Note: the PDK is modified. The flow below ran on ASAP7 with modified .lib files, in which the cells' delays, pin capacitances and power were randomly rescaled. The results are therefore not those of the original ASAP7. The other PDK files (.lef, .gds, wire RC) are unchanged.

### src/rtl/fat_enc_pkg.sv
// fat_enc_pkg: shared helpers for the pipelined fat-tree encoder.
// Tree geometry, partial widths and bus offsets for every level.
package fat_enc_pkg;

  localparam int N_MIN = 16;
  localparam int N_MAX = 1024;

  function automatic int log4(input int n);
    int l;
    l = 0;
    for (int v = n; v > 1; v = v / 4) l++;
    return l;
  endfunction

  // width of one group's count at a level (holds 0..4**lvl)
  function automatic int part_w(input int lvl);
    return 2 * lvl + 1;
  endfunction

  function automatic int grp_n(input int n, input int lvl);
    return n >> (2 * lvl);
  endfunction

  // bit offset of a level's counts in the flattened count bus
  function automatic int cnt_off(input int n, input int lvl);
    int s;
    s = 0;
    for (int k = 0; k < lvl; k++)
      s += grp_n(n, k) * part_w(k);
    return s;
  endfunction

  // bit offset of a level's full/empty bits in their buses
  function automatic int fe_off(input int n, input int lvl);
    int s;
    s = 0;
    for (int k = 0; k < lvl; k++)
      s += grp_n(n, k);
    return s;
  endfunction

  function automatic bit n_in_ok(input int n);
    return (n >= N_MIN) && (n <= N_MAX) &&
           ((1 << (2 * log4(n))) == n);
  endfunction

  function automatic int cw_of(input int n);
    return $clog2(n) + 1;
  endfunction

endpackage

### src/rtl/fat_enc_stage.sv
// fat_enc_stage: one registered 4:1 fat-tree combine level.
// Sums four group counts and ANDs their full/empty bits.
module fat_enc_stage
  import fat_enc_pkg::*;
#(
  parameter int G  = 1,
  parameter int PW = 1
) (
  input  logic                  clk,
  input  logic                  rst,
  input  logic                  i_v,
  input  logic                  i_bub,
  input  logic [4*G*PW-1:0]     i_cnt,
  input  logic [4*G-1:0]        i_full,
  input  logic [4*G-1:0]        i_empty,
  output logic                  o_v,
  output logic                  o_bub,
  output logic [G*(PW+2)-1:0]   o_cnt,
  output logic [G-1:0]          o_full,
  output logic [G-1:0]          o_empty
);

  localparam int OW = PW + 2;

  logic [G*OW-1:0] w_cnt;
  logic [G-1:0]    w_full;
  logic [G-1:0]    w_empty;

  logic            r_v;
  logic            r_bub;
  logic [G*OW-1:0] r_cnt;
  logic [G-1:0]    r_full;
  logic [G-1:0]    r_empty;

  // combine each group of four children into one parent
  always_comb begin
    w_cnt   = '0;
    w_full  = '0;
    w_empty = '0;
    for (int g = 0; g < G; g++) begin
      w_cnt[g*OW +: OW] =
        OW'(i_cnt[(4*g+0)*PW +: PW]) +
        OW'(i_cnt[(4*g+1)*PW +: PW]) +
        OW'(i_cnt[(4*g+2)*PW +: PW]) +
        OW'(i_cnt[(4*g+3)*PW +: PW]);
      w_full[g]  = &i_full[4*g +: 4];
      w_empty[g] = &i_empty[4*g +: 4];
    end
  end

  // level register; data only moves with a valid sample
  always_ff @(posedge clk or posedge rst) begin
    if (rst) begin
      r_v     <= 1'b0;
      r_bub   <= 1'b0;
      r_cnt   <= '0;
      r_full  <= '0;
      r_empty <= '0;
    end else begin
      r_v <= i_v;
      if (i_v) begin
        r_bub   <= i_bub;
        r_cnt   <= w_cnt;
        r_full  <= w_full;
        r_empty <= w_empty;
      end
    end
  end

  assign o_v     = r_v;
  assign o_bub   = r_bub;
  assign o_cnt   = r_cnt;
  assign o_full  = r_full;
  assign o_empty = r_empty;

endmodule

### src/rtl/fat_tree_enc_pipe.sv
// fat_tree_enc_pipe: pipelined thermometer-to-binary encoder.
// Bubble corrector, one rank per 4:1 level, flags, peak hold.
module fat_tree_enc_pipe
  import fat_enc_pkg::*;
#(
  parameter int N_IN      = 64,
  parameter bit BUBBLE_EN = 1'b1,
  parameter int CW        = $clog2(N_IN) + 1
) (
  input  logic            clk,
  input  logic            rst,
  input  logic            valid_in,
  input  logic [N_IN-1:0] data_in,
  input  logic            peak_clr,
  output logic            valid_out,
  output logic [CW-1:0]   code_out,
  output logic            all_zero,
  output logic            all_one,
  output logic            bubble_err,
  output logic [CW-1:0]   peak_code
);

  localparam int LEVELS = log4(N_IN);
  localparam int CB     = cnt_off(N_IN, LEVELS + 1);
  localparam int FB     = fe_off(N_IN, LEVELS + 1);
  localparam int PP     = part_w(LEVELS - 1);
  localparam int PO     = cnt_off(N_IN, LEVELS - 1);
  localparam int LO     = cnt_off(N_IN, LEVELS);
  localparam int LF     = fe_off(N_IN, LEVELS);

  if (!n_in_ok(N_IN) || CW != cw_of(N_IN) ||
      CW != part_w(LEVELS)) begin : g_bad_cfg
    $error("fat_tree_enc_pipe: bad N_IN/CW");
  end

  logic [N_IN-1:0] r_t;
  logic            r_v0;
  logic [N_IN-1:0] w_c;
  logic            w_bub0;

  logic [CB-1:0]   w_cnt;
  logic [FB-1:0]   w_full;
  logic [FB-1:0]   w_empty;
  logic [LEVELS:0] w_v;
  logic [LEVELS:0] w_bub;

  logic [CW-1:0]   w_pk_c;
  logic            w_pk_v;
  logic [CW-1:0]   r_peak;

  // input rank: capture the sampler word on valid cycles
  always_ff @(posedge clk or posedge rst) begin
    if (rst) begin
      r_t  <= '0;
      r_v0 <= 1'b0;
    end else begin
      r_v0 <= valid_in;
      if (valid_in) r_t <= data_in;
    end
  end

  if (BUBBLE_EN) begin : g_bub
    logic [N_IN+1:0] w_ext;
    logic [N_IN-1:0] w_maj;

    // ones below bit 0, zeros above the top bit
    assign w_ext = {1'b0, r_t, 1'b1};

    // 3-tap majority vote around every bit
    always_comb begin
      w_maj = '0;
      for (int i = 0; i < N_IN; i++)
        w_maj[i] = (w_ext[i]   & w_ext[i+1]) |
                   (w_ext[i]   & w_ext[i+2]) |
                   (w_ext[i+1] & w_ext[i+2]);
    end

    assign w_c    = w_maj;
    assign w_bub0 = (w_maj != r_t);
  end else begin : g_byp
    assign w_c    = r_t;
    assign w_bub0 = 1'b0;
  end

  // leaves: every corrected bit is a one-bit group
  assign w_cnt[N_IN-1:0]   = w_c;
  assign w_full[N_IN-1:0]  = w_c;
  assign w_empty[N_IN-1:0] = ~w_c;
  assign w_v[0]            = r_v0;
  assign w_bub[0]          = w_bub0;

  for (genvar l = 1; l <= LEVELS; l++) begin : g_lvl
    localparam int GI = grp_n(N_IN, l - 1);
    localparam int GO = grp_n(N_IN, l);
    localparam int PI = part_w(l - 1);
    localparam int PL = part_w(l);
    localparam int CI = cnt_off(N_IN, l - 1);
    localparam int CO = cnt_off(N_IN, l);
    localparam int FI = fe_off(N_IN, l - 1);
    localparam int FO = fe_off(N_IN, l);

    fat_enc_stage #(
      .G  (GO),
      .PW (PI)
    ) u_stage (
      .clk     (clk),
      .rst     (rst),
      .i_v     (w_v[l-1]),
      .i_bub   (w_bub[l-1]),
      .i_cnt   (w_cnt[CI +: GI*PI]),
      .i_full  (w_full[FI +: GI]),
      .i_empty (w_empty[FI +: GI]),
      .o_v     (w_v[l]),
      .o_bub   (w_bub[l]),
      .o_cnt   (w_cnt[CO +: GO*PL]),
      .o_full  (w_full[FO +: GO]),
      .o_empty (w_empty[FO +: GO])
    );
  end

  // the count the last level is about to load, for peak hold
  assign w_pk_c = CW'(w_cnt[PO + 0*PP +: PP]) +
                  CW'(w_cnt[PO + 1*PP +: PP]) +
                  CW'(w_cnt[PO + 2*PP +: PP]) +
                  CW'(w_cnt[PO + 3*PP +: PP]);
  assign w_pk_v = w_v[LEVELS-1];

  // peak hold: clear wins and seeds from a coincident sample
  always_ff @(posedge clk or posedge rst) begin
    if (rst) begin
      r_peak <= '0;
    end else if (peak_clr) begin
      r_peak <= w_pk_v ? w_pk_c : '0;
    end else if (w_pk_v && (w_pk_c > r_peak)) begin
      r_peak <= w_pk_c;
    end
  end

  assign valid_out  = w_v[LEVELS];
  assign bubble_err = w_bub[LEVELS];
  assign code_out   = w_cnt[LO +: CW];
  assign all_one    = w_full[LF];
  assign all_zero   = w_empty[LF];
  assign peak_code  = r_peak;

endmodule

### config.mk
export PLATFORM = asap7
export DESIGN_NAME = fat_tree_enc_pipe
export DESIGN_NICKNAME = d
export VERILOG_FILES = /design/src/rtl/fat_enc_pkg.sv /design/src/rtl/fat_enc_stage.sv /design/src/rtl/fat_tree_enc_pipe.sv
export SDC_FILE = /design/constraint.sdc
export NUM_CORES = 1
export LEC_CHECK = 0
export ABC_AREA = 0
export BUFFER_PORTS_ARGS = -buffer_cell BUFx2_ASAP7_75t_R
export CAP_MARGIN = 5
export CORE_ASPECT_RATIO = 1.4
export CORE_MARGIN = 0.75
export CORE_UTILIZATION = 40
export CORNER = TC
export CTS_BUF_LIST = BUFx4_ASAP7_75t_R
export CTS_CLUSTER_DIAMETER = 15
export DETAILED_ROUTE_END_ITERATION = 10
export GPL_TIMING_DRIVEN = 0
export PLACE_DENSITY = 0.58
export SETUP_SLACK_MARGIN = 40.0
export SYNTH_ARGS = -nofsm -noshare
export SYNTH_HDL_FRONTEND = slang
export SYNTH_SLANG_ARGS = --single-unit
export TC_NLDM_LIB_FILES = /design/modified/asap7sc7p5t_AO_RVT_TT_nldm_211120.lib /design/modified/asap7sc7p5t_INVBUF_RVT_TT_nldm_220122.lib /design/modified/asap7sc7p5t_OA_RVT_TT_nldm_211120.lib /design/modified/asap7sc7p5t_SIMPLE_RVT_TT_nldm_211120.lib /design/modified/asap7sc7p5t_SEQ_RVT_TT_nldm_220123.lib
### constraint.sdc
# times in ps, capacitances in fF
create_clock -name clk -period 604 [get_ports clk]
set_clock_uncertainty 15 [all_clocks]
set_input_delay 0 -clock clk [delete_from_list [all_inputs] [get_ports clk]]
set_output_delay 0 -clock clk [all_outputs]
set_load 0.5 [all_outputs]
### asap7_excerpts/config.mk
# From asap7/config.mk (excerpt)
# The design's config.mk overrides what is set with ?=.
export DONT_USE_CELLS          = *x1p*_ASAP7* *xp*_ASAP7*
export DONT_USE_CELLS          += SDF* ICG*
export IO_PLACER_H             ?= M4
export IO_PLACER_V             ?= M5
export MIN_ROUTING_LAYER       ?= M2
export MIN_CLK_ROUTING_LAYER   ?= M4
export MAX_ROUTING_LAYER       ?= M7
### asap7_excerpts/tech.lef
# From asap7/lef/asap7_tech_1x_201209.lef (excerpt)
LAYER M1
  TYPE ROUTING ;
  DIRECTION VERTICAL ;
  PITCH 0.036 ;
  WIDTH 0.018 ;
END M1
LAYER M2
  TYPE ROUTING ;
  DIRECTION HORIZONTAL ;
  WIDTH 0.018 ;
  PITCH 0.045 0.036 ;
END M2
LAYER M3
  TYPE ROUTING ;
  DIRECTION VERTICAL ;
  PITCH 0.036 ;
  WIDTH 0.018 ;
END M3
LAYER M4
  TYPE ROUTING ;
  DIRECTION HORIZONTAL ;
  PITCH 0.048 ;
  WIDTH 0.024 ;
END M4
LAYER M5
  TYPE ROUTING ;
  DIRECTION VERTICAL ;
  PITCH 0.048 ;
  WIDTH 0.024 ;
END M5
LAYER M6
  TYPE ROUTING ;
  DIRECTION HORIZONTAL ;
  PITCH 0.064 ;
  WIDTH 0.032 ;
END M6
LAYER M7
  TYPE ROUTING ;
  DIRECTION VERTICAL ;
  PITCH 0.064 ;
  WIDTH 0.032 ;
  TYPE ROUTING ;
  DIRECTION VERTICAL ;
END M7
# From asap7/lef/asap7sc7p5t_28_R_1x_220121a.lef (excerpt)
SITE asap7sc7p5t
  CLASS CORE ;
  SIZE 0.054 BY 0.270 ;
END asap7sc7p5t
### asap7_excerpts/setRC.tcl
# From asap7/setRC.tcl (excerpt)
# Resistance in kohm and capacitance in fF, per um of wire. Final timing uses extracted values instead.
set_layer_rc -layer M2 -resistance 4.62311E-02 -capacitance 1.84542E-01
set_layer_rc -layer M3 -resistance 3.63251E-02 -capacitance 1.53955E-01
set_layer_rc -layer M4 -resistance 2.03083E-02 -capacitance 1.89434E-01
set_layer_rc -layer M5 -resistance 1.93005E-02 -capacitance 1.71593E-01
set_layer_rc -layer M6 -resistance 1.18619E-02 -capacitance 1.76146E-01
set_layer_rc -layer M7 -resistance 1.25311E-02 -capacitance 1.47030E-01
set_wire_rc -signal -resistance 3.23151E-02 -capacitance 1.73323E-01
set_wire_rc -clock -resistance 5.13971E-02 -capacitance 1.44549E-01
### asap7_excerpts/modified/cells.lib
/* modified .lib: these are not the original PDK's values */
/* Excerpt of the modified library that the flow read. It holds, for a selection of cell families,
   the type with the most instances after synthesis of run 1. It also covers part of the worst setup
   path after layout of run 1. Delay tables are given for some arcs of that path, cut to the rows
   and columns near its slews and loads. Of an arc's conditions, only those that set its delay on
   the path are kept. The other tables are samples, cut to their first index points. Units and
   nominal conditions, the same in each file, are given once. Other cells, attributes and tables are
   omitted. */
/* /design/modified/asap7sc7p5t_AO_RVT_TT_nldm_211120.lib (modified) */
library (asap7sc7p5t_AO_RVT_TT_nldm_211120) {
  delay_model : table_lookup;
  capacitive_load_unit (1,ff);
  leakage_power_unit : "1pW";
  time_unit : "1ps";
  voltage_unit : "1V";
  nom_voltage : 0.7;
  lu_table_template (delay_template_7x7_x1) {
    variable_1 : input_net_transition;
    variable_2 : total_output_net_capacitance;
  }
  cell (AO21x1_ASAP7_75t_R) {
    area : 0.08748;
    leakage_power () {
      value : 338.519;
    }
    pin (Y) {
      direction : output;
      function : "(A1 * A2) + (B)";
      max_capacitance : 46.08;
    }
    pin (A1) {
      direction : input;
      capacitance : 0.522663;
      rise_capacitance : 0.522663;
      fall_capacitance : 0.51463;
    }
    pin (A2) {
      direction : input;
      capacitance : 0.535819;
      rise_capacitance : 0.535819;
      fall_capacitance : 0.535433;
    }
    pin (B) {
      direction : input;
      capacitance : 0.536493;
      rise_capacitance : 0.530639;
      fall_capacitance : 0.536493;
    }
  }
  cell (AO32x1_ASAP7_75t_R) {
    area : 0.11664;
    pin (Y) {
      direction : output;
      function : "(A1 * A2 * A3) + (B1 * B2)";
      max_capacitance : 46.08;
      timing () {
        related_pin : "B1";
        timing_sense : positive_unate;
        timing_type : combinational;
        when : "(A1 * A2 * !A3 * B2)";
        cell_rise (delay_template_7x7_x1) {
          index_1 ("5, 10");
          index_2 ("0.72, 1.44");
          values ( \
            "15.7423, 18.4739", \
            "16.8343, 19.5648" \
          );
        }
      }
    }
    pin (A1) {
      direction : input;
      capacitance : 0.472255;
      rise_capacitance : 0.4686;
      fall_capacitance : 0.472255;
    }
    pin (A2) {
      direction : input;
      capacitance : 0.39186;
      rise_capacitance : 0.39186;
      fall_capacitance : 0.388391;
    }
    pin (A3) {
      direction : input;
      capacitance : 0.437407;
      rise_capacitance : 0.437407;
      fall_capacitance : 0.433388;
    }
    pin (B1) {
      direction : input;
      capacitance : 0.416468;
      rise_capacitance : 0.416468;
      fall_capacitance : 0.416455;
    }
    pin (B2) {
      direction : input;
      capacitance : 0.377065;
      rise_capacitance : 0.377065;
      fall_capacitance : 0.371746;
    }
  }
}
/* /design/modified/asap7sc7p5t_INVBUF_RVT_TT_nldm_220122.lib (modified) */
library (asap7sc7p5t_INVBUF_RVT_TT_nldm_211120) {
  lu_table_template (delay_template_7x7_x1) {
    variable_1 : input_net_transition;
    variable_2 : total_output_net_capacitance;
  }
  cell (BUFx2_ASAP7_75t_R) {
    area : 0.0729;
    leakage_power () {
      value : 219.646;
    }
    pin (Y) {
      direction : output;
      function : "A";
      max_capacitance : 92.16;
    }
    pin (A) {
      direction : input;
      capacitance : 0.379338;
      rise_capacitance : 0.379338;
      fall_capacitance : 0.379303;
    }
  }
  cell (BUFx6f_ASAP7_75t_R) {
    area : 0.1458;
    pin (Y) {
      direction : output;
      function : "A";
      max_capacitance : 184.32;
      timing () {
        related_pin : "A";
        timing_sense : positive_unate;
        timing_type : combinational;
        cell_rise (delay_template_7x7_x1) {
          index_1 ("10, 20");
          index_2 ("2.88, 5.76");
          values ( \
            "14.6137, 16.7644", \
            "17.5557, 19.6977" \
          );
        }
      }
    }
    pin (A) {
      direction : input;
      capacitance : 0.854038;
      rise_capacitance : 0.8532;
      fall_capacitance : 0.854038;
    }
  }
  cell (INVx1_ASAP7_75t_R) {
    area : 0.04374;
    leakage_power () {
      value : 86.4584;
    }
    pin (Y) {
      direction : output;
      function : "!A";
      max_capacitance : 46.08;
      timing () {
        related_pin : "A";
        timing_sense : negative_unate;
        timing_type : combinational;
        cell_rise (delay_template_7x7_x1) {
          index_1 ("40, 80, 160, 320");
          index_2 ("1.44, 2.88, 5.76");
          values ( \
            "11.7982, 16.0946, 22.7783", \
            "16.0303, 22.0822, 30.9622", \
            "21.8337, 30.2448, 42.6194", \
            "29.6643, 41.1876, 58.6256" \
          );
        }
      }
    }
    pin (A) {
      direction : input;
      capacitance : 0.458747;
      rise_capacitance : 0.458747;
      fall_capacitance : 0.458539;
    }
  }
}
/* /design/modified/asap7sc7p5t_OA_RVT_TT_nldm_211120.lib (modified) */
library (asap7sc7p5t_OA_RVT_TT_nldm_211120) {
  lu_table_template (delay_template_7x7_x1) {
    variable_1 : input_net_transition;
    variable_2 : total_output_net_capacitance;
  }
  power_lut_template (power_template_7x7_x1) {
    variable_1 : input_transition_time;
    variable_2 : total_output_net_capacitance;
  }
  cell (OA21x2_ASAP7_75t_R) {
    area : 0.10206;
    leakage_power () {
      value : 359.2;
    }
    pin (Y) {
      direction : output;
      function : "(A1 * B) + (A2 * B)";
      max_capacitance : 92.16;
      internal_power () {
        related_pin : "B";
        when : "(!A1 * A2)";
        rise_power (power_template_7x7_x1) {
          index_1 ("5, 10, 20");
          index_2 ("1.44, 2.88");
          values ( \
            "0.228271, 0.239302", \
            "0.223404, 0.234103", \
            "0.217905, 0.222857" \
          );
        }
      }
    }
    pin (A1) {
      direction : input;
      capacitance : 0.532497;
      rise_capacitance : 0.525259;
      fall_capacitance : 0.532497;
    }
    pin (A2) {
      direction : input;
      capacitance : 0.561495;
      rise_capacitance : 0.560567;
      fall_capacitance : 0.561495;
    }
    pin (B) {
      direction : input;
      capacitance : 0.549748;
      rise_capacitance : 0.549748;
      fall_capacitance : 0.542507;
    }
  }
  cell (OA222x2_ASAP7_75t_R) {
    area : 0.17496;
    pin (Y) {
      direction : output;
      function : "(A1 * B1 * C1) + (A1 * B1 * C2) + (A1 * B2 * C1) + (A1 * B2 * C2) + (A2 * B1 * C1) + (A2 * B1 * C2) + (A2 * B2 * C1) + (A2 * B2 * C2)";
      max_capacitance : 92.16;
      timing () {
        related_pin : "B1";
        timing_sense : positive_unate;
        timing_type : combinational;
        when : "(!A1 * A2 * !B2 * !C1 * C2)";
        cell_rise (delay_template_7x7_x1) {
          index_1 ("20, 40");
          index_2 ("1.44, 2.88, 5.76");
          values ( \
            "27.9932, 31.3612, 36.8727", \
            "31.53, 34.8784, 40.3666" \
          );
        }
      }
    }
    pin (A1) {
      direction : input;
      capacitance : 0.565508;
      rise_capacitance : 0.565395;
      fall_capacitance : 0.565508;
    }
    pin (A2) {
      direction : input;
      capacitance : 0.523613;
      rise_capacitance : 0.517079;
      fall_capacitance : 0.523613;
    }
    pin (B1) {
      direction : input;
      capacitance : 0.522813;
      rise_capacitance : 0.522813;
      fall_capacitance : 0.516623;
    }
    pin (B2) {
      direction : input;
      capacitance : 0.478956;
      rise_capacitance : 0.478066;
      fall_capacitance : 0.478956;
    }
    pin (C1) {
      direction : input;
      capacitance : 0.526543;
      rise_capacitance : 0.526543;
      fall_capacitance : 0.519579;
    }
    pin (C2) {
      direction : input;
      capacitance : 0.49458;
      rise_capacitance : 0.49458;
      fall_capacitance : 0.494221;
    }
  }
}
/* /design/modified/asap7sc7p5t_SIMPLE_RVT_TT_nldm_211120.lib (modified) */
library (asap7sc7p5t_SIMPLE_RVT_TT_nldm_211120) {
  lu_table_template (delay_template_7x7_x1) {
    variable_1 : input_net_transition;
    variable_2 : total_output_net_capacitance;
  }
  power_lut_template (power_template_7x7_x1) {
    variable_1 : input_transition_time;
    variable_2 : total_output_net_capacitance;
  }
  cell (AND2x2_ASAP7_75t_R) {
    area : 0.08748;
    leakage_power () {
      value : 440.371;
    }
    pin (Y) {
      direction : output;
      function : "(A * B)";
      max_capacitance : 92.16;
      timing () {
        related_pin : "B";
        timing_sense : positive_unate;
        timing_type : combinational;
        cell_fall (delay_template_7x7_x1) {
          index_1 ("5, 10");
          index_2 ("1.44, 2.88, 5.76");
          values ( \
            "16.1565, 18.7868, 23.29", \
            "17.5932, 20.2381, 24.7388" \
          );
        }
      }
    }
    pin (A) {
      direction : input;
      capacitance : 0.328662;
      rise_capacitance : 0.328662;
      fall_capacitance : 0.31967;
    }
    pin (B) {
      direction : input;
      capacitance : 0.357899;
      rise_capacitance : 0.357697;
      fall_capacitance : 0.357899;
    }
  }
  cell (FAx1_ASAP7_75t_R) {
    area : 0.20412;
    pin (CON) {
      direction : output;
      function : "(!A * !B) + (!A * !CI) + (!B * !CI)";
      max_capacitance : 46.08;
    }
    pin (SN) {
      direction : output;
      function : "(A * B * !CI) + (A * !B * CI) + (!A * B * CI) + (!A * !B * !CI)";
      max_capacitance : 46.08;
      timing () {
        related_pin : "CI";
        timing_sense : positive_unate;
        timing_type : combinational;
        when : "(A * !B)";
        cell_rise (delay_template_7x7_x1) {
          index_1 ("10, 20");
          index_2 ("0.72, 1.44");
          values ( \
            "35.89, 48.6914", \
            "38.7299, 51.8091" \
          );
        }
      }
    }
    pin (A) {
      direction : input;
      capacitance : 1.6808;
      rise_capacitance : 1.67743;
      fall_capacitance : 1.6808;
    }
    pin (B) {
      direction : input;
      capacitance : 1.83697;
      rise_capacitance : 1.83619;
      fall_capacitance : 1.83697;
    }
    pin (CI) {
      direction : input;
      capacitance : 1.3749;
      rise_capacitance : 1.37292;
      fall_capacitance : 1.3749;
    }
  }
  cell (MAJx2_ASAP7_75t_R) {
    area : 0.13122;
    leakage_power () {
      value : 471.938;
    }
    pin (Y) {
      direction : output;
      function : "(A * B) + (A * C) + (B * C)";
      max_capacitance : 92.16;
    }
    pin (A) {
      direction : input;
      capacitance : 0.549809;
      rise_capacitance : 0.549474;
      fall_capacitance : 0.549809;
    }
    pin (B) {
      direction : input;
      capacitance : 1.03749;
      rise_capacitance : 1.02927;
      fall_capacitance : 1.03749;
    }
    pin (C) {
      direction : input;
      capacitance : 0.882289;
      rise_capacitance : 0.882289;
      fall_capacitance : 0.881524;
    }
  }
  cell (NAND2x1_ASAP7_75t_R) {
    area : 0.08748;
    leakage_power () {
      value : 221.702;
    }
    pin (Y) {
      direction : output;
      function : "(!A) + (!B)";
      max_capacitance : 46.08;
      timing () {
        related_pin : "A";
        timing_sense : negative_unate;
        timing_type : combinational;
        cell_rise (delay_template_7x7_x1) {
          index_1 ("5, 10, 20");
          index_2 ("0.72, 1.44");
          values ( \
            "10.2733, 13.2079", \
            "11.9716, 15.0025", \
            "15.5932, 18.567" \
          );
        }
      }
      internal_power () {
        related_pin : "B";
        rise_power (power_template_7x7_x1) {
          index_1 ("5, 10");
          index_2 ("0.72, 1.44, 2.88");
          values ( \
            "0.205529, 0.213704, 0.220326", \
            "0.197443, 0.203849, 0.211258" \
          );
        }
      }
    }
    pin (A) {
      direction : input;
      capacitance : 1.02979;
      rise_capacitance : 1.02979;
      fall_capacitance : 0.99213;
    }
    pin (B) {
      direction : input;
      capacitance : 1.02994;
      rise_capacitance : 1.0284;
      fall_capacitance : 1.02994;
    }
  }
  cell (NOR2x1_ASAP7_75t_R) {
    area : 0.08748;
    leakage_power () {
      value : 158.381;
    }
    pin (Y) {
      direction : output;
      function : "(!A * !B)";
      max_capacitance : 46.08;
      timing () {
        related_pin : "B";
        timing_sense : negative_unate;
        timing_type : combinational;
        cell_rise (delay_template_7x7_x1) {
          index_1 ("20, 40, 80");
          index_2 ("1.44, 2.88");
          values ( \
            "9.33687, 12.7576", \
            "12.0442, 16.4378", \
            "15.5512, 21.4175" \
          );
        }
      }
    }
    pin (A) {
      direction : input;
      capacitance : 0.921251;
      rise_capacitance : 0.886644;
      fall_capacitance : 0.921251;
    }
    pin (B) {
      direction : input;
      capacitance : 0.935806;
      rise_capacitance : 0.935806;
      fall_capacitance : 0.933533;
    }
  }
  cell (OR2x2_ASAP7_75t_R) {
    area : 0.08748;
    leakage_power () {
      value : 249.309;
    }
    pin (Y) {
      direction : output;
      function : "(A) + (B)";
      max_capacitance : 92.16;
      timing () {
        related_pin : "A";
        timing_sense : positive_unate;
        timing_type : combinational;
        cell_rise (delay_template_7x7_x1) {
          index_1 ("5, 10, 20");
          index_2 ("1.44, 2.88");
          values ( \
            "10.0927, 11.933", \
            "11.055, 12.904", \
            "12.8919, 14.717" \
          );
        }
      }
    }
    pin (A) {
      direction : input;
      capacitance : 0.385105;
      rise_capacitance : 0.376548;
      fall_capacitance : 0.385105;
    }
    pin (B) {
      direction : input;
      capacitance : 0.395781;
      rise_capacitance : 0.395781;
      fall_capacitance : 0.394865;
    }
  }
  cell (TIEHIx1_ASAP7_75t_R) {
    area : 0.04374;
    leakage_power () {
      value : 1.35032;
    }
    pin (H) {
      direction : output;
      function : "1";
    }
  }
  cell (XOR2x2_ASAP7_75t_R) {
    area : 0.16038;
    leakage_power () {
      value : 454.66;
    }
    pin (Y) {
      direction : output;
      function : "(A * !B) + (!A * B)";
      max_capacitance : 92.16;
      timing () {
        related_pin : "A";
        timing_sense : positive_unate;
        timing_type : combinational;
        when : "!B";
        cell_rise (delay_template_7x7_x1) {
          index_1 ("5, 10");
          index_2 ("1.44, 2.88");
          values ( \
            "14.7823, 17.2893", \
            "15.5564, 18.0617" \
          );
        }
      }
    }
    pin (A) {
      direction : input;
      capacitance : 0.644586;
      rise_capacitance : 0.587403;
      fall_capacitance : 0.644586;
    }
    pin (B) {
      direction : input;
      capacitance : 0.680422;
      rise_capacitance : 0.680422;
      fall_capacitance : 0.675036;
    }
  }
}
/* /design/modified/asap7sc7p5t_SEQ_RVT_TT_nldm_220123.lib (modified) */
library (asap7sc7p5t_SEQ_RVT_TT_nldm_220123) {
  lu_table_template (delay_template_7x7) {
    variable_1 : input_net_transition;
    variable_2 : total_output_net_capacitance;
  }
  power_lut_template (passive_power_template_7x1) {
    variable_1 : input_transition_time;
  }
  cell (DFFASRHQNx1_ASAP7_75t_R) {
    area : 0.37908;
    leakage_power () {
      value : 672.333;
    }
    pin (QN) {
      direction : output;
      function : "IQN";
      max_capacitance : 46.08;
      timing () {
        related_pin : "CLK";
        timing_sense : non_unate;
        timing_type : rising_edge;
        cell_fall (delay_template_7x7) {
          index_1 ("5, 10, 20");
          index_2 ("1.44, 2.88, 5.76");
          values ( \
            "34.2985, 39.6575, 47.5807", \
            "35.3162, 40.6778, 48.601", \
            "37.298, 42.6607, 50.5852" \
          );
        }
      }
    }
    pin (CLK) {
      direction : input;
      capacitance : 0.328658;
      rise_capacitance : 0.328658;
      fall_capacitance : 0.327378;
      internal_power () {
        when : "(!D * !RESETN * !SETN * !QN)";
        rise_power (passive_power_template_7x1) {
          index_1 ("5, 10");
          values ( \
            "0.363139, 0.359187" \
          );
        }
      }
    }
    pin (D) {
      direction : input;
      capacitance : 0.398792;
      rise_capacitance : 0.398792;
      fall_capacitance : 0.396716;
    }
    pin (RESETN) {
      direction : input;
      capacitance : 0.525251;
      rise_capacitance : 0.525251;
      fall_capacitance : 0.5235;
    }
    pin (SETN) {
      direction : input;
      capacitance : 0.766409;
      rise_capacitance : 0.76484;
      fall_capacitance : 0.766409;
    }
    ff (IQN,IQNN) {
      clear : "!SETN";
      clocked_on : "CLK";
      next_state : "!D";
      preset : "!RESETN";
    }
  }
}
# results with the modified .lib
* Cells and area after synthesis of run 1, for the excerpt's cell types
** Cells by type
- DFFASRHQNx1 :: number 179, area 67.855 µm²
- INVx1 :: number 176, area 7.698 µm²
- OA21x2 :: number 116, area 11.839 µm²
- NAND2x1 :: number 114, area 9.973 µm²
- BUFx2 :: number 114, area 8.311 µm²
- MAJx2 :: number 57, area 7.480 µm²
- AO21x1 :: number 54, area 4.724 µm²
- FAx1 :: number 50, area 10.206 µm²
- AND2x2 :: number 46, area 4.024 µm²
- XOR2x2 :: number 25, area 4.010 µm²
- OR2x2 :: number 23, area 2.012 µm²
- AO32x1 :: number 18, area 2.100 µm²
- NOR2x1 :: number 17, area 1.487 µm²
- BUFx6f :: number 6, area 0.875 µm²
- OA222x2 :: number 4, area 0.700 µm²
- TIEHIx1 :: number 1, area 0.044 µm²
- other types (17) :: number 201, area 23.590 µm²
- total :: number 1201, area 166.926 µm²

* Cell delays on the worst setup path of the routed design of run 1
Extracted parasitics: loads include the wires, and delays are computed at the effective capacitance, not at the whole load.
** Start of the path
- Path type :: register to register
- Launch clock arrival :: 64.1 ps
** Arcs
- DFFASRHQNx1 :: pins CLK -> QN, edge in and out rise -> fall, wire delay to the input 0.0 ps, slew at the input 19.6 ps, load 2.89 fF, cell delay 42.5 ps, output arrival 106.5 ps
- NOR2x1 :: pins B -> Y, edge in and out fall -> rise, wire delay to the input 0.3 ps, slew at the input 22.8 ps, load 1.44 fF, cell delay 9.7 ps, output arrival 116.5 ps
- FAx1 :: pins CI -> SN, edge in and out rise -> fall, wire delay to the input 0.1 ps, slew at the input 11.8 ps, load 1.75 fF, cell delay 57.6 ps, output arrival 174.2 ps
- INVx1 :: pins A -> Y, edge in and out fall -> rise, wire delay to the input 0.4 ps, slew at the input 56.4 ps, load 1.61 fF, cell delay 14.0 ps, output arrival 188.7 ps
- FAx1 :: pins CI -> SN, edge in and out rise -> rise, wire delay to the input 0.2 ps, slew at the input 16.4 ps, load 1.37 fF, cell delay 49.3 ps, output arrival 238.1 ps
- INVx1 :: pins A -> Y, edge in and out rise -> fall, wire delay to the input 0.1 ps, slew at the input 51.2 ps, load 0.38 fF, cell delay 6.8 ps, output arrival 245.1 ps
- AND2x2 :: pins B -> Y, edge in and out fall -> fall, wire delay to the input 0.0 ps, slew at the input 7.6 ps, load 1.71 fF, cell delay 17.3 ps, output arrival 262.4 ps
- FAx1 :: pins A -> CON, edge in and out fall -> rise, wire delay to the input 0.1 ps, slew at the input 9.6 ps, load 1.51 fF, cell delay 27.2 ps, output arrival 289.7 ps
- INVx1 :: pins A -> Y, edge in and out rise -> fall, wire delay to the input 0.1 ps, slew at the input 45.2 ps, load 1.41 fF, cell delay 10.4 ps, output arrival 300.2 ps
- FAx1 :: pins CI -> SN, edge in and out fall -> fall, wire delay to the input 0.1 ps, slew at the input 11.6 ps, load 2.82 fF, cell delay 77.7 ps, output arrival 378.0 ps
- INVx1 :: pins A -> Y, edge in and out fall -> rise, wire delay to the input 0.3 ps, slew at the input 86.4 ps, load 2.17 fF, cell delay 19.6 ps, output arrival 397.9 ps
- OA222x2 :: pins B1 -> Y, edge in and out rise -> rise, wire delay to the input 0.1 ps, slew at the input 23.3 ps, load 0.46 fF, cell delay 26.3 ps, output arrival 424.3 ps
- AO22x1 :: pins B2 -> Y, edge in and out rise -> rise, wire delay to the input 0.0 ps, slew at the input 8.6 ps, load 1.18 fF, cell delay 16.4 ps, output arrival 440.8 ps
- MAJx2 :: pins C -> Y, edge in and out rise -> rise, wire delay to the input 0.1 ps, slew at the input 11.4 ps, load 1.73 fF, cell delay 25.4 ps, output arrival 466.4 ps
- OA21x2 :: pins B -> Y, edge in and out rise -> rise, wire delay to the input 0.2 ps, slew at the input 14.0 ps, load 0.88 fF, cell delay 17.0 ps, output arrival 483.6 ps
- OA31x2 :: pins A1 -> Y, edge in and out rise -> rise, wire delay to the input 0.1 ps, slew at the input 7.6 ps, load 7.41 fF, cell delay 32.1 ps, output arrival 515.8 ps
- AO21x1 :: pins A2 -> Y, edge in and out rise -> rise, wire delay to the input 0.9 ps, slew at the input 30.6 ps, load 1.04 fF, cell delay 17.1 ps, output arrival 533.8 ps
- AO32x1 :: pins B1 -> Y, edge in and out rise -> rise, wire delay to the input 0.1 ps, slew at the input 9.7 ps, load 1.00 fF, cell delay 17.8 ps, output arrival 551.6 ps
- BUFx6f :: pins A -> Y, edge in and out rise -> rise, wire delay to the input 0.1 ps, slew at the input 11.9 ps, load 0.51 fF, cell delay 13.4 ps, output arrival 565.1 ps
** At the end point
- Arrival time :: 565.2 ps
- Data required time :: 643.0 ps
- Path slack :: 77.8 ps

# results with the modified .lib
==> flow_summary.toml, run 1 <==
[status]
status = "complete, no violations"

[placed_design]
place_hpwl_mm = 2.789
placed_cell_area_sq_um = 187.1
io_buffers = 85
gp_congestion = 0.5959

[clock_tree]
clock_sinks = 179
cts_root_buf = "BUFx4"
clk_pin_slew_ps = 29
cts_buffers = 17
cts_tree = "done"
ctsResizeCount = 0
htree_levels = 4
clk_latency_ps = 68
clockBufferDepth = 2

[detailed_routing]
drcViolationCount = 0
via_per_inst = 6.316
drtIter0Drc = 270
dr.pass1.iters = 4
wl_per_cell_um = 1.926
routed-via-count = 12720
ant_nets = 0
wl_mm = 3.878

[critical_path]
critical_path_depth = 18
ff2ff_setup_slack_ps = 78
cp.arrival_ps = 565
path_cells = "NOR2x1 > FAx1 > INVx1 > FAx1 > INVx1 > AND2x2 > FAx1 > INVx1 > FAx1 > INVx1 > OA222x2 > AO22x1 > MAJx2 > OA21x2 > OA31x2 > AO21x1 > AO32x1 > BUFx6f"
path_class = "reg -> reg"
reg2reg_to = "peak_code[0]"
path_max_fanout = 8
end_kind = "flop"
crit_path_end = "peak_code[0]"
crit_path_max_incr_delay_ps = 78
startpoint = "g_lvl[2].u_stage.o_cnt[5]"
crit_family = "adder cells"
crit_slowest_cell = "FAx1"
cp_num_buf_inv = 5
ff2ff_path_depth = 18
worstPathRequired_ps = 643
startpoint_type = "flop"
r2r-start = "g_lvl[2].u_stage.o_cnt[5]"

[floorplan]
fp.dieH_um = 25.67
dieArea_sq_um = 481.7
core_sq_um = 413.9
pin_count = 86
fp.dieW_um = 18.77
initial_utilization_pct = 40.33
rows = 89

[sta]
slew_headroom_pct = 41.73
timing.fmax_mhz = 1900
setup_viol = 0
hold_violations = 0
finalCriticalPeriod_ps = 526.2
worst_slew_pin_slew_ps = 186.5
tns_ps = 0
slew_violations = 0
rsz0062_at_grt = "false"
period_share_pct = 87.12

[logic_synthesis]
synth_area_per_cell_sq_um = 0.1390
ys.flop_type = "DFFASRHQNx1"
synth.ff_latch_count = 179
synthTopCellsByArea = "DFFASRHQNx1 (41%), OA21x2 (7.1%), FAx1 (6.1%)"
ys_top_cells_by_count = "DFFASRHQNx1 (179), INVx1 (176), OA21x2 (116)"
synth_top_area_cell = "DFFASRHQNx1"
syn_area_sq_um = 166.9
synth.most_common_cell = "DFFASRHQNx1"
synth_cell_types = 33
syn_inst = 1201
async_flop_share_pct = 100.0
yosys_warnings = 1
synth_top_area_share_pct = 40.65
seq_area_frac_synth_pct = 40.65

[layout]
diodes = 0
final_area_sq_um = 214.6
drive_above_1_share_pct = 50.63
finish.net_count = 1941
syn_to_final_growth_pct = 28.58

[power]
powerDensity_nw_per_um2 = 10710
seqPwrFrac_pct = 25.9
p_clk_share_pct = 7.9
swShare_pct = 31.86
switchingPower_uw = 732.2
combPwrFrac_pct = 66.2
power.ir.vdd_worst_mv = 8.540
p_leak_uw = 0.2956
p_int_uw = 1566

[global_routing]
grt_most_used_layer = "M3"
grt_max_degree = 64
grt_usage_pct = 10.12
grt_first_pass_wirelength_mm = 6.148
grt.m4_usage_pct = 1.971
m3_usage_pct = 23.44
grt_pass1_vias = 12170
grt.m2_usage_pct = 20.68
gr-total-overflow = 0

[min_path]
hp-class = "in -> reg"

[flow_run]
max_cap_viol_count = 0
==> worst min-delay path, delay by kind of cell <==
kind                   cells  cell delay [ps]
AO/OA/AOI/OAI              1               16
buffers and inverters      6               86
==> worst min-delay path by stage <==
stage	startpoint	to	slack, ps	cells past startpoint
finish	data_in[26]	r_t[26]	7	7
global route	data_in[19]	r_t[19]	3	7
CTS	data_in[23]	r_t[23]	-0.4	7
detailed placement	valid_in	r_v0	-5	1
global placement	valid_in	r_v0	-5	1
floorplan	valid_in	r_v0	-21	0
==> cell usage in the layout (no fill, tap or decap), types with 5 or more instances in the layout <==
master / n
BUFx2: 536
AO21x1: 54
OR2x2: 23
OR3x1: 11
DFFASRHQNx1: 179
OAI21x1: 26
OA211x2: 62
BUFx6f: 6
INVx1: 176
OR4x1: 18
XOR2x2: 25
NAND2x1: 114
AO32x1: 18
AND3x1: 11
AND2x2: 46
AND4x1: 5
NOR2x1: 17
AOI21x1: 20
INVx2: 5
FAx1: 50
BUFx4: 17
MAJx2: 57
XNOR2x2: 17
TIEHIx1: 179
OA21x2: 116
OR5x1: 17
AO22x1: 5
==> layout make-up <==
class                           instances  area (sq um)
Fill cell                            2044         199.3
Inverter                              177         7.771
Buffer                                120         9.185
Clock inverter                         14         1.254
Tie cell                              179         7.829
Timing Repair Buffer                  425         31.73
Tap cell                              178         5.190
Multi-Input combinational cell        724         82.09
Clock buffer                           17         1.735
Sequential cell                       179         67.86
==> cells by family after synthesis <==
logic type	after synthesis	synth area share [%]
xor+xnor	44	4.245
fa+ha+maj	107	10.59
other cells	1	0.02620
buf+inv	297	10.15
compound gates	310	20.04
simple gates	263	14.30
flops	179	40.65
==> per-layer routing <==
layer | wire [um] | part of all wire [%] | vias to the layer above
M1 | - | - | 4886
M2 | 1331 | 34 | 7197
M3 | 2193 | 57 | 563
M4 | 237 | 6.1 | 67
M5 | 115 | 3.0 | 2
M6 | 0 | 0 | 0
M7 | 0 | 0 | -
==> through the flow <==
step                setup slack (ps)  hold WS, ps  instances  util, %  power (uW)
floorplan                      132.3       -21.12       1379        -        1958
global placement               78.29       -5.419       1642    44.96        2078
detailed placement             73.78       -5.030       1645    45.19        2093
CTS                            68.47      -0.3687       2012    51.83        2311
global route                   50.41        2.755       2013    51.85        2392
finish                         77.77        7.470       2013    51.85        2298
==> registers in the layout, summed over array words and instances, names as in the netlist <==
| name | flops |
|---|---|
| peak_code | 7 |
| g_lvl.u_stage.o_full | 21 |
| r_t | 64 |
| g_lvl.u_stage.o_cnt | 59 |
| g_lvl.u_stage.o_bub | 3 |
| r_v0 | 1 |
| g_lvl.u_stage.o_empty | 21 |
| g_lvl.u_stage.o_v | 3 |
==> power by group through the flow <==
stage               Clock [uW]  Sequential (uW)  Combinational [uW]
finish                     181              596                1520
floorplan                    0              603                1360
global route               195              600                1600
detailed placement           0              608                1480
global placement             0              609                1470
CTS                        185              596                1530
==> what timing repair did <==
item | 4_1_cts | 5_1_grt
hold buffers | 336 | 1
hold endpoints to repair | 251 | 1
setup buffers | 0 | 0
Note: power is estimated with default switching activity, not from simulation.
==> inputs of run 2 (changes only) <==
--- a/config.mk
+++ b/config.mk
@@ -17,6 +17,7 @@
 export DETAILED_ROUTE_END_ITERATION = 10
 export GPL_TIMING_DRIVEN = 0
 export PLACE_DENSITY = 0.58
+export REMOVE_ABC_BUFFERS = 1
 export SETUP_SLACK_MARGIN = 40.0
 export SYNTH_ARGS = -nofsm -noshare
 export SYNTH_HDL_FRONTEND = slang
# results with the modified .lib
==> run 2 against run 1 <==
Total power decreased by 3.5%. Routed wire length decreased by 11%. Register-to-register slack improved by 25 ps. Non-clock buffer count decreased by 115. Critical path type unchanged. Critical endpoint is now peak_code[5]. Largest power group unchanged.
==> flow_summary.toml, run 2 (same netlist as run 1, synthesis figures left out) <==
[status]
status = "complete, no violations"

[global_routing]
grt_first_pass_wirelength_mm = 5.588
grt_max_degree = 69
grt_pass1_vias = 11640
gr-total-overflow = 0
grt_usage_pct = 8.939

[critical_path]
path_class = "reg -> reg"
cp.arrival_ps = 547
startpoint_type = "flop"
end_kind = "flop"
crit_slowest_cell = "FAx1"
path_cells = "NOR2x1 > FAx1 > INVx1 > FAx1 > INVx1 > AND2x2 > FAx1 > INVx1 > FAx1 > INVx1 > OA222x2 > AO22x1 > MAJx2 > OA21x2 > OA31x2 > OAI22x1 > AO22x1 > BUFx2"
crit_path_max_incr_delay_ps = 79
path_max_fanout = 8
worstPathRequired_ps = 650

[layout]
largest_register = "r_t"
final_common_cell = "BUFx2"
utilization_pct = 49.97
syn_to_final_growth_pct = 23.91
largest_reg_flops = 64
seqCellArea_sq_um = 67.86
fillers = 2086
diodes = 0
finish.net_count = 1826
final_cell_mix = "BUFx2 (422), DFFASRHQNx1 (179), TIEHIx1 (179)"
drive_above_1_share_pct = 47.27
multi_input_area_sq_um = 82.09
final_area_sq_um = 206.8

[floorplan]
dieArea_sq_um = 481.7
fp.dieH_um = 25.67
initial_utilization_pct = 40.33
pin_count = 86
rows = 89
fp.dieW_um = 18.77
core_sq_um = 413.9

[sta]
period_share_pct = 82.98
whs_ps = 9.781
finalCriticalPeriod_ps = 501.2
tns_ps = 0
layout_setup_ws_ps = 102.8
worst_slew_pin_slew_ps = 175.9
slew_violations = 0
hold_violations = 0
timing.fmax_mhz = 1995
setup_viol = 0
slew_headroom_pct = 45.05
rsz0062_at_grt = "false"

[power]
powerDensity_nw_per_um2 = 10720
power.ir.vdd_worst_mv = 7.301
p_leak_uw = 0.2835

[detailed_routing]
dr.pass1.iters = 5
via_per_inst = 6.371
wl_mm = 3.440
wl_per_cell_um = 1.812
ant_nets = 0
drtIter0Drc = 278
drcViolationCount = 0
routed-via-count = 12090

[clock_tree]
cts_root_buf = "BUFx4"
clk_pin_slew_ps = 21
postCtsSetupBuffers = 0
cts_tree = "done"
htree_levels = 4
clk_latency_ps = 65
cts_buffers = 17
clock_sinks = 179
clockBufferDepth = 2

[placed_design]
io_buffers = 85
place_hpwl_mm = 2.373
gp_congestion = 0.5833
dp_slack_ps = 103.8
placed_cell_area_sq_um = 179.2

[min_path]
hp-class = "in -> reg"

[flow_run]
max_cap_viol_count = 0
-- run 2: cell count changes in the layout (fill, tap and decap cells not counted), sizes merged --
cell  before  now
BUF      562  447
-- run 2: through the flow --
| stage | power, uW | instances |
|---|---|---|
| 2_1_floorplan | 1883 | 1259 |
| 6_report | 2218 | 1898 |
| 3_3_place_gp | 2003 | 1522 |
| 3_5_place_dp | 2020 | 1529 |
| 4_1_cts | 2226 | 1873 |
| 5_1_grt | 2306 | 1898 |
-- run 2: report_power, final --
group | switching (uW) | total, uW | internal [uW]
Combinational | 538 | 1420 | 881
Sequential | 79.6 | 630 | 550
Clock | 99.0 | 169 | 70.1
-- run 2: worst paths after layout --
check / from / endpoint / slack (ps) / cells past startpoint
setup / recovery: g_lvl[2].u_stage.o_cnt[0] / peak_code[5] / 103 / 18
hold / removal: data_in[23] / r_t[23] / 10 / 7
setup reg to reg: g_lvl[2].u_stage.o_cnt[0] / peak_code[5] / 103 / 18
hold reg to reg: g_lvl[2].u_stage.o_empty[1] / g_lvl[2].u_stage.o_empty[1] / 17 / 1
max in group asynchronous: rst / r_t[48] / 464 / 9
min in group asynchronous: rst / g_lvl[1].u_stage.o_cnt[21] / 15 / 8
-- run 2: per-layer routing --
metal  global-route usage (%)  wire length (um)  share of wire (%)
M4                      1.666               168                4.9
M6                          0                 0                  0
M2                      19.05              1274                 37
M7                          0                 0                  0
M3                      20.52              1934                 56
M5                      1.845                61                1.8
-- run 2: layout make-up --
type	instances	area share [%]
multi-input cells	724	39.68
well taps	178	2.509
flip-flops and latches	179	32.80
clock inverters	14	0.5005
clock buffers	17	0.8388
inverters	177	3.764
tie cells	179	3.785
repair buffers	430	16.11
-- run 2: what timing repair did --
action,4_1_cts,5_1_grt
resized for setup,0,0
hold buffers,313,24
endpoints found under the hold margin,183,12
-- run 2: worst max-delay path, delay by kind of cell (launching register included) --
| kind | cells | cell delay, ps |
|---|---|---|
| buffers and inverters | 5 | 65 |
| adders and majority gates | 5 | 226 |
| DFF | 1 | 42 |
| AOI/OAI and AO/OA | 6 | 121 |
| and+or+nand+nor | 2 | 28 |
==> inputs of run 3 (changes only) <==
--- a/config.mk
+++ b/config.mk
@@ -16,7 +16,7 @@
 export CTS_CLUSTER_DIAMETER = 15
 export DETAILED_ROUTE_END_ITERATION = 10
 export GPL_TIMING_DRIVEN = 0
-export PLACE_DENSITY = 0.58
+export PLACE_DENSITY = 0.6
 export REMOVE_ABC_BUFFERS = 1
 export SETUP_SLACK_MARGIN = 40.0
 export SYNTH_ARGS = -nofsm -noshare
==> constraint.sdc (replaced) <==
# times in ps, capacitances in fF
create_clock -name clk -period 450 [get_ports clk]
set_clock_uncertainty 15 [all_clocks]
set_input_delay 0 -clock clk [delete_from_list [all_inputs] [get_ports clk]]
set_output_delay 0 -clock clk [all_outputs]
set_load 0.5 [all_outputs]
# results with the modified .lib
==> run 3 against run 2 <==
The flow now finishes with violations (setup timing). Die area unchanged. First-iteration DRC count is 3.6% higher. Maximum frequency grew 6.9%. Highest routed layer unchanged.
==> flow_summary.toml, run 3 (same netlist as run 1, synthesis figures left out) <==
[status]
status = "complete, but fails checks"
violations = "setup timing"

[detailed_routing]
dr.pass1.iters = 4
wl_mm = 3.410
routed-via-count = 12000
drcViolationCount = 0
via_per_inst = 6.309
wl_per_cell_um = 1.793
drtIter0Drc = 288
ant_nets = 0

[layout]
diodes = 0
largest_reg_flops = 64
syn_to_final_growth_pct = 24.44
drive_above_1_share_pct = 47.45
finish.net_count = 1830
largest_register = "r_t"
fillers = 2044
final_common_cell = "BUFx2"
final_cell_mix = "BUFx2 (421), DFFASRHQNx1 (179), TIEHIx1 (179)"

[placed_design]
io_buffers = 85
gp_congestion = 0.5644
place_hpwl_mm = 2.326
dp_slack_ps = -52.34

[floorplan]
rows = 89
fp.dieW_um = 18.77
pin_count = 86
dieArea_sq_um = 481.7
fp.dieH_um = 25.67
core_sq_um = 413.9
initial_utilization_pct = 40.33

[critical_path]
ff2ff_setup_slack_ps = -19
path_class = "reg -> reg"
end_kind = "flop"
path_cells = "NOR2x1 > FAx1 > INVx1 > FAx1 > INVx1 > AND2x4 > FAx1 > INVx1 > FAx1 > INVx1 > OA222x2 > AO22x2 > MAJx2 > OA21x2 > OA31x2 > BUFx6f > OAI22x1 > AO22x1"
r2r-start = "g_lvl[2].u_stage.o_cnt[0]"
cp.arrival_ps = 507
crit_family = "adder cells"
reg2reg_to = "peak_code[4]"
startpoint_type = "flop"
crit_path_max_incr_delay_ps = 52
ff2ff_path_depth = 18
critical_path_depth = 18
crit_slowest_cell = "FAx1"
worstPathRequired_ps = 488
path_max_fanout = 8
cp_num_buf_inv = 5

[sta]
rsz0062_at_grt = "true"
worst_slew_pin_slew_ps = 181.8
whs_ps = 8.904
slew_headroom_pct = 43.20
period_share_pct = 104.2
hold_violations = 0
slew_violations = 0
setup_viol = 6
layout_setup_ws_ps = -18.84
timing.fmax_mhz = 2133
finalCriticalPeriod_ps = 468.8

[clock_tree]
cts_tree = "done"
clk_latency_ps = 65
clock_sinks = 179
cts_root_buf = "BUFx4"
cts_buffers = 17
htree_levels = 4
clk_pin_slew_ps = 22
clockBufferDepth = 2

[min_path]
hold_end = "r_t[23]"
hold_path.startpoint = "data_in[23]"
hp-class = "in -> reg"
hold_depth = 7

[global_routing]
grt_first_pass_wirelength_mm = 5.557
grt_max_degree = 96
gr-total-overflow = 0
grt_usage_pct = 8.909
grt_pass1_vias = 11460

[power]
p_leak_uw = 0.2852
power.ir.vdd_worst_mv = 10.77
powerDensity_nw_per_um2 = 14940

[flow_run]
max_cap_viol_count = 0
==> run 3: cell count changes in the layout (fill, tap and decap cells not counted) <==
| cell | before | now |
|---|---|---|
| AND2x2 | 46 | 45 |
| BUFx4 | 17 | 18 |
| INVx3 | 0 | 3 |
| AO22x2 | 0 | 1 |
| INVx2 | 8 | 4 |
| CKINVDCx5p33 | 0 | 1 |
| AND2x4 | 0 | 1 |
| BUFx2 | 422 | 421 |
| INVx5 | 6 | 4 |
| INVx4 | 0 | 1 |
| BUFx6f | 0 | 5 |
| BUFx8 | 0 | 1 |
| AO22x1 | 5 | 4 |
| BUFx16f | 8 | 7 |
==> run 3: power breakdown <==
group | total, uW | leakage [uW] | internal, uW | switching [uW]
Sequential | 846 | 0.0734 | 738 | 108
Clock | 232 | 0.00530 | 98.3 | 133
Combinational | 2030 | 0.206 | 1290 | 732
Total | 3100 | 0.285 | 2130 | 973
==> run 3: routing by layer <==
layer	routed length, um	track usage [%]	vias to the layer above
M3	1924	20.29	466
M1	-	-	4665
M2	1244	19.11	6803
M6	0	0	0
M4	180	1.608	66
M5	60	1.970	0
M7	0	0	-
==> run 3: timing repair <==
action	CTS	global route
pin swaps	17	12
setup buffers	3	2
hold buffers	314	23
hold endpoints to repair	156	17
setup endpoints to repair	6	6
==> run 3: per-stage QoR <==
step,cells,area [sq um],total power [uW],TNS [ps],utilization (%)
2_1_floorplan,1259,165.5,2528,-19.08,-
3_3_place_gp,1522,176.9,2675,-329.3,42.74
3_5_place_dp,1528,178.9,2692,-277.4,43.21
4_1_cts,1876,205.4,3072,-109.2,49.63
5_1_grt,1902,207.7,3221,-234.2,50.18
6_report,1902,207.7,3103,-89.02,50.18
==> run 3: how the worst max path moves through the flow <==
| stage | startpoint | endpoint | slack (ps) |
|---|---|---|---|
| after floorplan | g_lvl[2].u_stage.o_cnt[0] | peak_code[0] | -7 |
| after global placement | g_lvl[2].u_stage.o_cnt[5] | peak_code[0] | -47 |
| after detailed placement | g_lvl[2].u_stage.o_cnt[5] | peak_code[0] | -52 |
| after CTS | g_lvl[2].u_stage.o_cnt[0] | peak_code[0] | -24 |
| after global routing | g_lvl[2].u_stage.o_cnt[0] | peak_code[4] | -42 |
| final | g_lvl[2].u_stage.o_cnt[0] | peak_code[4] | -19 |
==> run 3: worst min-delay path: cells and delay by family <==
kind / cells / cell delay [ps]
buffers and inverters: 5 / 72
and+or+nand+nor: 1 / 15
AOI/OAI and AO/OA: 1 / 11
==> run 3: final cells by class <==
| type | instances | area (sq um) | share of cell area (%) |
|---|---|---|---|
| inverters | 177 | 7.800 | 3.755 |
| repair buffers | 434 | 33.84 | 16.29 |
| clock buffers | 18 | 1.837 | 0.8844 |
| well taps | 178 | 5.190 | 2.499 |
| multi-input cells | 724 | 82.16 | 39.55 |
| flip-flops and latches | 179 | 67.86 | 32.67 |
| clock inverters | 13 | 1.210 | 0.5826 |
| tie cells | 179 | 7.829 | 3.769 |
